--- config.mk ---
export PLATFORM = asap7
export DESIGN_NAME = head_gbus_arbiter_flat
export DESIGN_NICKNAME = d
export VERILOG_FILES = /design/src/rtl/head_gbus_arbiter_pkg.sv /design/src/rtl/head_gbus_arbiter_if.sv /design/src/rtl/gbus_arb_fifo.sv /design/src/rtl/head_gbus_arbiter.sv /design/src/flat_wrapper.sv
export SDC_FILE = /design/constraint.sdc
export NUM_CORES = 2
export LEC_CHECK = 0
export BUFFER_PORTS_ARGS = -buffer_cell BUFx4_ASAP7_75t_R
export CORE_ASPECT_RATIO = 1.1
export CORE_MARGIN = 1
export CORE_UTILIZATION = 40
export CORNER = BC
export DETAILED_ROUTE_END_ITERATION = 8
export GPL_ROUTABILITY_DRIVEN = 0
export GPL_TIMING_DRIVEN = 0
export PLACE_DENSITY = 0.59
export SYNTH_ARGS = -nofsm -noshare
export SYNTH_HDL_FRONTEND = slang
export SYNTH_HIERARCHICAL = 1
export SYNTH_MINIMUM_KEEP_SIZE = 0
export SYNTH_SLANG_ARGS = --single-unit
export TNS_END_PERCENT = 50
--- constraint.sdc ---
# times in ps, capacitances in fF
create_clock -name clk -period 670 [get_ports clk]
set_input_delay 67 -clock clk [delete_from_list [all_inputs] [get_ports clk]]
set_output_delay 67 -clock clk [all_outputs]
set_load 2 [all_outputs]
--- src/rtl/head_gbus_arbiter_pkg.sv ---
// Shared gbus definitions: widths, per-write bundle.
// Imported by core_top and head-level gbus blocks.
package head_gbus_arbiter_pkg;

  localparam int GBUS_ADDR_WIDTH     = 19;
  localparam int GBUS_DATA_WIDTH     = 32;
  localparam int BUS_CORE_ADDR_WIDTH = 13;

  typedef struct packed {
    logic [GBUS_ADDR_WIDTH-1:0] addr;
    logic [GBUS_DATA_WIDTH-1:0] data;
  } gbus_wr_t;

endpackage

--- src/rtl/head_gbus_arbiter_if.sv ---
// Gbus merge bundle: packed per-core write inputs,
// downstream stall and merged head write outputs.
interface head_gbus_arbiter_if
  import head_gbus_arbiter_pkg::*;
#(
  parameter int CORE_NUM = 16
);

  logic [CORE_NUM*GBUS_ADDR_WIDTH-1:0] core_gbus_addr;
  logic [CORE_NUM-1:0]                 core_gbus_wen;
  logic [CORE_NUM*GBUS_DATA_WIDTH-1:0] core_gbus_wdata;
  logic                                head_gbus_stall;
  logic [GBUS_ADDR_WIDTH-1:0]          head_gbus_addr;
  logic                                head_gbus_wen;
  logic [GBUS_DATA_WIDTH-1:0]          head_gbus_wdata;

  modport master (
    output core_gbus_addr,
    output core_gbus_wen,
    output core_gbus_wdata,
    output head_gbus_stall,
    input  head_gbus_addr,
    input  head_gbus_wen,
    input  head_gbus_wdata
  );

  modport slave (
    input  core_gbus_addr,
    input  core_gbus_wen,
    input  core_gbus_wdata,
    input  head_gbus_stall,
    output head_gbus_addr,
    output head_gbus_wen,
    output head_gbus_wdata
  );

endinterface

--- src/rtl/gbus_arb_fifo.sv ---
// Per-core write buffer: DEPTH-entry circular FIFO.
// Ports: push/pop/flush in, head entry, full/empty/drop out.
module gbus_arb_fifo
  import head_gbus_arbiter_pkg::*;
#(
  parameter int DEPTH = 4
) (
  input  logic     clk,
  input  logic     rst_n,
  input  logic     flush_i,
  input  logic     push_i,
  input  logic     pop_i,
  input  gbus_wr_t wr_i,
  output gbus_wr_t rd_o,
  output logic     full_o,
  output logic     empty_o,
  output logic     drop_o
);

  localparam int PW = $clog2(DEPTH);

  gbus_wr_t      mem_q [DEPTH];
  logic [PW:0]   wp_q, wp_d;
  logic [PW:0]   rp_q, rp_d;
  logic          push_ok;
  logic          pop_ok;

  assign empty_o = (wp_q == rp_q);
  assign full_o  = (wp_q[PW] != rp_q[PW]) &&
                   (wp_q[PW-1:0] == rp_q[PW-1:0]);

  // A pop on the same edge frees the slot a full push needs.
  assign pop_ok  = pop_i && !empty_o;
  assign push_ok = push_i && (!full_o || pop_ok);
  assign drop_o  = push_i && !push_ok && !flush_i;
  assign rd_o    = mem_q[rp_q[PW-1:0]];

  always_comb begin
    wp_d = wp_q;
    rp_d = rp_q;
    if (flush_i) begin
      wp_d = '0;
      rp_d = '0;
    end else begin
      if (push_ok) wp_d = wp_q + 1'b1;
      if (pop_ok)  rp_d = rp_q + 1'b1;
    end
  end

  always_ff @(posedge clk or negedge rst_n) begin
    if (!rst_n) begin
      wp_q <= '0;
      rp_q <= '0;
    end else begin
      wp_q <= wp_d;
      rp_q <= rp_d;
    end
  end

  always_ff @(posedge clk) begin
    if (push_ok && !flush_i)
      mem_q[wp_q[PW-1:0]] <= wr_i;
  end

endmodule

--- src/rtl/head_gbus_arbiter.sv ---
// Merges CORE_NUM buffered core gbus write streams into one
// round-robin head stream. Ports: clk, rstn, flush, bus
// (slave), ovf_sticky, busy; HEAD_GBUS_ARB_PERF_EN adds
// perf_grant_cnt / perf_stall_cnt.
module head_gbus_arbiter
  import head_gbus_arbiter_pkg::*;
#(
  parameter int CORE_NUM   = 16,
  parameter int FIFO_DEPTH = 4
) (
  input  logic                clk,
  input  logic                rstn,
  input  logic                flush,
  head_gbus_arbiter_if.slave  bus,
  output logic [CORE_NUM-1:0] ovf_sticky,
`ifdef HEAD_GBUS_ARB_PERF_EN
  output logic [31:0]         perf_grant_cnt,
  output logic [31:0]         perf_stall_cnt,
`endif
  output logic                busy
);

  localparam int AW = GBUS_ADDR_WIDTH;
  localparam int DW = GBUS_DATA_WIDTH;
  localparam int PW = $clog2(CORE_NUM);

  gbus_wr_t            fifo_wr [CORE_NUM];
  gbus_wr_t            fifo_rd [CORE_NUM];
  logic [CORE_NUM-1:0] empty;
  logic [CORE_NUM-1:0] full;
  logic [CORE_NUM-1:0] drop;
  logic [CORE_NUM-1:0] pop;
  logic [CORE_NUM-1:0] ne;

  logic [PW-1:0]       rr_q, rr_d;
  logic [AW-1:0]       addr_q, addr_d;
  logic [DW-1:0]       data_q, data_d;
  logic                wen_q, wen_d;
  logic [CORE_NUM-1:0] ovf_q, ovf_d;

  for (genvar g = 0; g < CORE_NUM; g++) begin : g_fifo
    assign fifo_wr[g] = '{
      addr: bus.core_gbus_addr[g*AW +: AW],
      data: bus.core_gbus_wdata[g*DW +: DW]
    };

    gbus_arb_fifo #(
      .DEPTH (FIFO_DEPTH)
    ) u_fifo (
      .clk     (clk),
      .rst_n   (rstn),
      .flush_i (flush),
      .push_i  (bus.core_gbus_wen[g]),
      .pop_i   (pop[g]),
      .wr_i    (fifo_wr[g]),
      .rd_o    (fifo_rd[g]),
      .full_o  (full[g]),
      .empty_o (empty[g]),
      .drop_o  (drop[g])
    );
  end

  assign ne = ~empty;

  // Rotate so rr_q sits at bit 0, pick lowest set bit,
  // then rotate the offset back to a core index.
  logic [2*CORE_NUM-1:0] dbl;
  logic [CORE_NUM-1:0]   rot;
  logic [PW-1:0]         off;
  logic                  hit;
  logic [PW:0]           sum;
  logic [PW-1:0]         win;
  logic                  grant;

  assign dbl = {ne, ne} >> rr_q;
  assign rot = dbl[CORE_NUM-1:0];

  always_comb begin
    off = '0;
    hit = 1'b0;
    for (int i = CORE_NUM-1; i >= 0; i--) begin
      if (rot[i]) begin
        off = PW'(i);
        hit = 1'b1;
      end
    end
  end

  always_comb begin
    sum = {1'b0, rr_q} + {1'b0, off};
    if (sum >= (PW+1)'(CORE_NUM))
      sum = sum - (PW+1)'(CORE_NUM);
  end

  assign win   = sum[PW-1:0];
  assign grant = hit && !bus.head_gbus_stall;

  always_comb begin
    pop = '0;
    if (grant) pop[win] = 1'b1;
  end

  always_comb begin
    rr_d   = rr_q;
    addr_d = addr_q;
    data_d = data_q;
    wen_d  = 1'b0;
    ovf_d  = ovf_q | drop;
    if (flush) begin
      rr_d   = '0;
      addr_d = '0;
      data_d = '0;
      ovf_d  = '0;
    end else if (grant) begin
      addr_d = fifo_rd[win].addr;
      data_d = fifo_rd[win].data;
      wen_d  = 1'b1;
      if (win == PW'(CORE_NUM-1))
        rr_d = '0;
      else
        rr_d = win + PW'(1);
    end
  end

  always_ff @(posedge clk or negedge rstn) begin
    if (!rstn) begin
      rr_q   <= '0;
      addr_q <= '0;
      data_q <= '0;
      wen_q  <= 1'b0;
      ovf_q  <= '0;
    end else begin
      rr_q   <= rr_d;
      addr_q <= addr_d;
      data_q <= data_d;
      wen_q  <= wen_d;
      ovf_q  <= ovf_d;
    end
  end

  assign bus.head_gbus_addr  = addr_q;
  assign bus.head_gbus_wdata = data_q;
  assign bus.head_gbus_wen   = wen_q;
  assign ovf_sticky          = ovf_q;
  assign busy                = (|ne) || wen_q;

`ifdef HEAD_GBUS_ARB_PERF_EN
  logic [31:0] pg_q, pg_d;
  logic [31:0] ps_q, ps_d;

  always_comb begin
    pg_d = pg_q;
    ps_d = ps_q;
    if (flush) begin
      pg_d = '0;
      ps_d = '0;
    end else begin
      if (grant && pg_q != '1)
        pg_d = pg_q + 32'd1;
      if (bus.head_gbus_stall && (|ne) && ps_q != '1)
        ps_d = ps_q + 32'd1;
    end
  end

  always_ff @(posedge clk or negedge rstn) begin
    if (!rstn) begin
      pg_q <= '0;
      ps_q <= '0;
    end else begin
      pg_q <= pg_d;
      ps_q <= ps_d;
    end
  end

  assign perf_grant_cnt = pg_q;
  assign perf_stall_cnt = ps_q;
`endif

endmodule

--- src/flat_wrapper.sv ---
// flat-port wrapper written by rule: the top's interface ports become plain ports
module head_gbus_arbiter_flat import head_gbus_arbiter_pkg::*;
#(
  parameter int CORE_NUM   = 16,
  parameter int FIFO_DEPTH = 4
)
  (clk, rstn, flush, ovf_sticky, busy, bus_core_gbus_addr, bus_core_gbus_wen, bus_core_gbus_wdata, bus_head_gbus_stall, bus_head_gbus_addr, bus_head_gbus_wen, bus_head_gbus_wdata);
  head_gbus_arbiter_if #(.CORE_NUM(CORE_NUM)) bus_i ();
  input  logic clk;
  input  logic rstn;
  input  logic flush;
  output logic [CORE_NUM-1:0] ovf_sticky;
  output logic busy;
  input wire logic [$bits(bus_i.core_gbus_addr)-1:0] bus_core_gbus_addr;
  input wire logic [$bits(bus_i.core_gbus_wen)-1:0] bus_core_gbus_wen;
  input wire logic [$bits(bus_i.core_gbus_wdata)-1:0] bus_core_gbus_wdata;
  input wire logic [$bits(bus_i.head_gbus_stall)-1:0] bus_head_gbus_stall;
  output wire logic [$bits(bus_i.head_gbus_addr)-1:0] bus_head_gbus_addr;
  output wire logic [$bits(bus_i.head_gbus_wen)-1:0] bus_head_gbus_wen;
  output wire logic [$bits(bus_i.head_gbus_wdata)-1:0] bus_head_gbus_wdata;
  assign bus_i.core_gbus_addr = bus_core_gbus_addr;
  assign bus_i.core_gbus_wen = bus_core_gbus_wen;
  assign bus_i.core_gbus_wdata = bus_core_gbus_wdata;
  assign bus_i.head_gbus_stall = bus_head_gbus_stall;
  assign bus_head_gbus_addr = bus_i.head_gbus_addr;
  assign bus_head_gbus_wen = bus_i.head_gbus_wen;
  assign bus_head_gbus_wdata = bus_i.head_gbus_wdata;
  head_gbus_arbiter #(.CORE_NUM(CORE_NUM), .FIFO_DEPTH(FIFO_DEPTH)) u_core (.clk(clk), .rstn(rstn), .flush(flush), .bus(bus_i), .ovf_sticky(ovf_sticky), .busy(busy));
endmodule
# ---- After elaboration in Yosys (flattened, before gate mapping)
# Memory sizes are Yosys's and may differ from the RTL's.
# Cells that the tools add are included.
dict set report classes {
  add_sub_neg 35
  order_cmp 4
  n_eq_ne 49
  shifts 1
  mux 145
  bitwise_logic 3
  n_reduce_logical 199
}
# operator count
set ops {}
lappend ops {{$bmux W51 S4} 1}
lappend ops {{$mux W3} 64}
lappend ops {{$mux W51} 2}
lappend ops {{$logic_and A1 B1 Y1} 98}
lappend ops {{$add A3 B1 Y3 const B} 32}
lappend ops {{$mux W4} 20}
lappend ops {{$reduce_bool A2 Y1} 33}
lappend ops {{$mux W32} 2}
lappend ops {{$mux W1} 51}
lappend ops {{$logic_not A1 Y1} 50}
lappend ops {{$eq A3 B3 Y1} 16}
lappend ops {{$mux W19} 2}
lappend ops {{$eq A2 B2 Y1} 16}
lappend ops {{$mux W16} 2}
lappend ops {{$shr A32 B4 Y16} 1}
lappend ops {{$logic_or A1 B1 Y1} 17}
lappend ops {{$ne A1 B1 Y1} 16}
lappend ops {{$not A16 Y16} 1}
lappend ops {{$or A16 B16 Y16} 1}
lappend ops {{$reduce_or A16 Y1} 1}
lappend ops {{$ge A5 B5 Y1 const B} 2}
lappend ops {{$add A4 B4 Y5} 1}
lappend ops {{$lt A4 B5 Y1 const B} 1}
lappend ops {{$not A4 Y5} 1}
lappend ops {{5 further kinds} 5}
dict set report word_totals {
  ff_bits 168
  ramBits 3264
  in_bits 836
  output_inout_bits 69
  wordCells 489
  memories 16
}
# name depth word_bits rd rd_clocked_by_memory_dff write_ports line_no
set mem_list {}
lappend mem_list {{u_core.g_fifo[0].u_fifo.mem_q} 4 51 1 0 1 gbus_arb_fifo.sv:22} ;# gbus_wr_t mem_q [DEPTH];
lappend mem_list {{u_core.g_fifo[10].u_fifo.mem_q} 4 51 1 0 1 gbus_arb_fifo.sv:22}
lappend mem_list {{u_core.g_fifo[11].u_fifo.mem_q} 4 51 1 0 1 gbus_arb_fifo.sv:22}
lappend mem_list {{u_core.g_fifo[12].u_fifo.mem_q} 4 51 1 0 1 gbus_arb_fifo.sv:22}
lappend mem_list {{u_core.g_fifo[13].u_fifo.mem_q} 4 51 1 0 1 gbus_arb_fifo.sv:22}
lappend mem_list {{u_core.g_fifo[14].u_fifo.mem_q} 4 51 1 0 1 gbus_arb_fifo.sv:22}
lappend mem_list {{+10 memories} n/a n/a n/a n/a n/a n/a}

# ---- Depth between registers and ports, before layout
dict set report depth {
  depth_word 35
  depth_mapped 28
  ltp_nobuf 19
}

# ---- By module
# The synthesis kept the hierarchy.
# module n_inst cells_each area_each_um2 seq_area_each_um2
set by_module_without_submodules {}
lappend by_module_without_submodules {gbus_arb_fifo 16 1125 146.762 61.761}
lappend by_module_without_submodules {head_gbus_arbiter 1 3948 373.496 27.294}

# ---- Worst setup path after synthesis
# Ideal clock, no wire load.
dict set report synth_timing {
  path_type {reg-to-reg}
  startpoint {reg u_core.g_fifo[13].u_fifo.rp_q[0]}
  endpoint {reg u_core.g_fifo[10].u_fifo.wp_q[2]}
  setup_time_ps 14.7
  t_arrival_ps 605.8
  required_time_ps 655.3
  slack_ps 49.6
  path_stages_with_launch 29
  path_buffers 10
  synth_period_minus_slack_ps 620.4
  cell_sequence {DFFASRHQNx1 -> BUFx2 -> XNOR2x2 -> AND3x1 -> NAND2x1 -> OA211x2 -> OR3x1 -> AO221x1 -> OA31x2 -> NOR2x1 -> OR5x1 -> OAI21x1 -> BUFx2 -> BUFx2 -> AND2x2 -> FAx1 -> BUFx2 -> BUFx2 -> BUFx2 -> BUFx2 -> OR3x1 -> INVx1 -> AND3x1 -> OR4x1 -> BUFx6f -> BUFx12f -> BUFx12f -> AND3x1 -> OA21x2}
}
dict set report synth_between {
  elab_chain_cells 31
  elab_cells_between_ends 50
  cone_classes {add/sub: 2; order compare: 3; eq/ne: 1; shift: 1; mux: 36; bitwise: 1; reduce/logical: 6}
}
# item line_no
set synth_lines {}
lappend synth_lines {{start, declared} gbus_arb_fifo.sv:24} ;# logic [PW:0] rp_q, rp_d;
lappend synth_lines {{start signal, assigned} gbus_arb_fifo.sv:56} ;# rp_q <= rp_d;
lappend synth_lines {{$eq A3 B3 Y1 (*)} gbus_arb_fifo.sv:28} ;# assign empty_o = (wp_q == rp_q);
lappend synth_lines {{named net u_core.empty[13]} head_gbus_arbiter.sv:29} ;# logic [CORE_NUM-1:0] empty;
lappend synth_lines {{$not A16 Y16 (*)} head_gbus_arbiter.sv:63} ;# assign ne = ~empty;
lappend synth_lines {{$shr A32 B4 Y16 (*)} head_gbus_arbiter.sv:75} ;# assign dbl = {ne, ne} >> rr_q;
lappend synth_lines {{$mux W4 (16 in a row)} head_gbus_arbiter.sv:82} ;# if (rot[i]) begin
lappend synth_lines {{$add A4 B4 Y5} head_gbus_arbiter.sv:90} ;# sum = {1'b0, rr_q} + {1'b0, off};
lappend synth_lines {{$sub A4 B1 Y4 or $ge A5 B5 Y1 (tied branches)} {head_gbus_arbiter.sv:92, head_gbus_arbiter.sv:91}}
lappend synth_lines {{$mux W4} head_gbus_arbiter.sv:91} ;# if (sum >= (PW+1)'(CORE_NUM))
lappend synth_lines {{[2 not listed]} n/a}
lappend synth_lines {{$mux W1 (not written as such)} head_gbus_arbiter.sv:100} ;# if (grant) pop[win] = 1'b1;
lappend synth_lines {{$demux W1 S4} head_gbus_arbiter.sv:100}
lappend synth_lines {{$mux W16 (*)} head_gbus_arbiter.sv:100}
lappend synth_lines {{named net u_core.pop[10]} head_gbus_arbiter.sv:32} ;# logic [CORE_NUM-1:0] pop;
lappend synth_lines {{$logic_and A1 B1 Y1 (*)} gbus_arb_fifo.sv:33} ;# assign pop_ok = pop_i && !empty_o;
lappend synth_lines {{$logic_or A1 B1 Y1 (*)} gbus_arb_fifo.sv:34} ;# assign push_ok = push_i && (!full_o || pop_ok);
lappend synth_lines {{$logic_and A1 B1 Y1 (*)} gbus_arb_fifo.sv:34}
lappend synth_lines {{$reduce_bool A2 Y1 (no line) (*)} n/a}
lappend synth_lines {{end signal, assigned} gbus_arb_fifo.sv:55} ;# wp_q <= wp_d;
lappend synth_lines {{end, declared} gbus_arb_fifo.sv:23} ;# logic [PW:0] wp_q, wp_d;
# The timed path passes the listed nets; every way through them passes the cells marked *.
# A chain may end at the register's enable or synchronous reset.

# ---- Worst setup path in the final report
dict set report layout_timing {
  startpoint {reg u_core.g_fifo[2].u_fifo.rp_q[0]}
  endpoint {reg u_core.data_q[3] (netlist: u_core/bus.head_gbus_wdata[3])}
}
dict set report layout_between {
  elab_chain_cells 28
  elab_cells_between_ends 48
  cone_classes {add/sub: 2; order compare: 1; eq/ne: 1; shift: 1; mux: 38; bitwise: 2; reduce/logical: 2; memory: 1}
}
# item line_no
set layout_lines {}
lappend layout_lines {{start, declared} gbus_arb_fifo.sv:24}
lappend layout_lines {{start signal, assigned} gbus_arb_fifo.sv:56}
lappend layout_lines {{$eq A3 B3 Y1 (*)} gbus_arb_fifo.sv:28}
lappend layout_lines {{named net u_core.empty[2]} head_gbus_arbiter.sv:29}
lappend layout_lines {{$not A16 Y16 (*)} head_gbus_arbiter.sv:63}
lappend layout_lines {{$shr A32 B4 Y16 (*)} head_gbus_arbiter.sv:75}
lappend layout_lines {{$mux W4 (16 in a row)} head_gbus_arbiter.sv:82}
lappend layout_lines {{$add A4 B4 Y5} head_gbus_arbiter.sv:90}
lappend layout_lines {{$sub A4 B1 Y4 or $ge A5 B5 Y1 (tied branches)} {head_gbus_arbiter.sv:92, head_gbus_arbiter.sv:91}}
lappend layout_lines {{$mux W4} head_gbus_arbiter.sv:91}
lappend layout_lines {{$not A4 Y5 (not written as such)} head_gbus_arbiter.sv:116} ;# data_d = fifo_rd[win].data;
lappend layout_lines {{$bmux W51 S4} head_gbus_arbiter.sv:116}
lappend layout_lines {{$mux W51 (2 in a row)} n/a}
lappend layout_lines {{$mux W32} head_gbus_arbiter.sv:114} ;# end else if (grant) begin
lappend layout_lines {{$mux W32} head_gbus_arbiter.sv:109} ;# if (flush) begin
lappend layout_lines {{end signal, assigned} head_gbus_arbiter.sv:135} ;# data_q <= data_d;
lappend layout_lines {{end, declared} head_gbus_arbiter.sv:37} ;# logic [DW-1:0] data_q, data_d;
# The timed path passes the listed nets; every way through them passes the cells marked *. The select of a mux whose other input is x is not followed.

==> results_dict.tcl <==
set metrics [dict create \
    status "complete, no violations" \
    slew-limit-headroom_pct 8.65 \
    avgSynthCellArea_sq_um 0.124 \
    power_switching_mw 18.5 \
    criticalPathCategory "reg -> reg" \
    grt.total_usage_pct 16.2 \
    dr_total_vias 239000 \
    hold_viol_final 0 \
    port_buffers 888 \
    route.antenna.remaining_nets 0 \
    viasPerCell 8.06 \
    grt_busiest_layer "M2" \
    fin_nets 29200 \
    die_x_microns 80.6 \
    cts_max_path_buffers 4 \
    m3_usage_pct 32.0 \
    path_clk_slew_ps 18 \
    cts_inserted_buffers 188 \
    grt-ovfl-total 0 \
    netlist_instances 21900 \
    synthToLayoutAreaGrowth_pct 22.9 \
    grt_setup_unrepaired "false" \
    netSwitchingFraction_pct 39.0 \
    startpoint "u_core/g_fifo[2].u_fifo/rp_q[0]" \
    diodes 0 \
    seqPwrFrac_pct 27.3 \
    grt_pass1_wl_microns 139000 \
    dp_slack_ps -174 \
    routed_wl_microns 101000 \
    clock_sinks 3432 \
    worstMarginPinSlew_ps 292 \
    seqCellArea_sq_mm 0.00102 \
    drive_above_1_share_pct 50.2 \
    max_freq_mhz 1520 \
    finalCritPeriodShare_pct 98.0 \
    r2r-start "u_core/g_fifo[2].u_fifo/rp_q[0]" \
    ir_worst_vdd_mv 8.00 \
    drt_iter0_markers 5239 \
    hpwl_microns 75000 \
    multi_input_area_sq_mm 0.00143 \
    min_period_ps 657 \
    startpoint_type "flip-flop" \
    final_cells 29600 \
    cp_max_fo 10 \
    drv_cap 0 \
    yosysWarnings 49 \
    avgRoutedWirePerCell_microns 3.42 \
    final_max_slew_viol_count 0 \
    combPwrFrac_pct 56.6 \
    n_fill_cell 35900 \
    syn_area_sq_mm 0.00272 \
    p_int_mw 29.0 \
    power_frac_clock_pct 16.1 \
    grt_start_max_net_pins 55 \
    cts_root_buf "BUFx24" \
    fp-row-count 320 \
    dp_cells 24100 \
    cp.arrival_ps 758 \
    htree_levels 4 \
    setup_slack_ps 13.2 \
    grt_pass1_vias 207000 \
    clk_latency_ps 122 \
    drc_errors 0 \
    powerDensity_mw_per_mm2 14200 \
    floorplan.initialDensity_pct 40.1 \
    fin_setup_tns_ps 0 \
    cts_tree "done" \
    hold_class "in -> reg" \
    die-area_sq_mm 0.00713 \
    fp.coreArea_sq_mm 0.00679 \
    finalSetupViolCount 0 \
    use_m2_pct 36.9 \
    required_ps 771 \
    holdWs_ps 13.6 \
    firstDrtPassIters 6 \
    final_cell_mix "6657 x BUFx2, 3264 x DFFHQNx1, 2929 x AO21x2" \
    die_y_microns 88.5 \
    final_common_cell "BUFx2" \
    grt_util_m4_pct 5.47 \
    crit_path_end_kind "flip-flop" \
    worst_clock_skew_ps 15.0 \
    pin_count 905 \
    min_from "bus_core_gbus_wen[5]" \
    p_leak_nw 2200 \
]
==> path summary, 6_finish.rpt <==
path	end	slack [ps]	cells past startpoint
setup / recovery	u_core/bus.head_gbus_wdata[3]	13	24
hold / removal	u_core/g_fifo[5].u_fifo/wp_q[0]	14	6
setup reg to reg	u_core/bus.head_gbus_wdata[3]	13	24
hold reg to reg	u_core/g_fifo[2].u_fifo/mem_q[2][4]	45	2
max in group asynchronous	u_core/g_fifo[7].u_fifo/wp_q[1]	401	9
min in group asynchronous	u_core/g_fifo[1].u_fifo/wp_q[0]	42	7
==> state kept, by name (all words and copies together) (netlist names) <==
register	count
u_core/ovf_sticky	16
u_core/g_fifo.u_fifo/rp_q	48
u_core/bus.head_gbus_wen	1
u_core/rr_q	4
u_core/bus.head_gbus_addr	19
u_core/bus.head_gbus_wdata	32
u_core/g_fifo.u_fifo/mem_q	3264
u_core/g_fifo.u_fifo/wp_q	48
==> area by class of cell <==
type | count | area share (%)
Timing Repair Buffer | 6062 | 14.1
Sequential cell | 3432 | 30.4
Clock inverter | 49 | 0.242
Tie cell | 168 | 0.220
Multi-Input combinational cell | 14500 | 42.8
Buffer | 2141 | 5.85
Inverter | 1854 | 2.43
Clock buffer | 297 | 3.04
Tap cell | 1123 | 0.980
==> routing by layer <==
metal  routed length [microns]  part of all wire (%)
M6                          32                 0.032
M7                          39                 0.039
M3                       47400                    47
M5                        4470                   4.4
M4                       12000                    12
M2                       37300                    37
==> worst max-delay path: stages, from the launching register on <==
cell and delay (ps):
DFFASRHQNx1 46, BUFx3 24, XNOR2x2 23, AND3x2 27, NAND2x1 9, OA211x2 28
OR3x2 31, NAND3x1 14, OA21x2 17, AO22x1 18, AOI211x1 19, OAI21x1 27
BUFx6f 20, AND2x4 16, FAx1 27, BUFx3 23, BUFx3 16, BUFx2 32
BUFx2 40, OR3x1 18, AO21x1 13, AND2x2 20, AND4x1 46, OA21x2 28
OA31x2 19
==> power by group through the flow <==
stage | logic [mW] | registers (mW) | clock network, mW
floorplan | 19.4 | 13.1 | 0
global placement | 25.3 | 13.2 | 0
detailed placement | 25.4 | 13.2 | 0
CTS | 26.4 | 13.0 | 7.66
global route | 27.5 | 13.1 | 7.87
finish | 26.8 | 13.0 | 7.65
==> per-stage QoR <==
stage	area (sq um)	total power, mW	util (%)
after CTS	3320	47.0	49.0
after global placement	2850	38.5	42.0
after floorplan	2730	32.5	-
after global routing	3340	48.4	49.2
after detailed placement	2850	38.6	42.0
final	3340	47.5	49.2
==> what timing repair did <==
item	in CTS	in global routing
pin swaps	10	6
hold buffers	4896	221
hold endpoints to repair	3434	300
setup buffers	27	25
resized for setup	103	6
setup endpoints to repair	3427	1804
No activity file was read; power rests on OpenSTA's default activity.
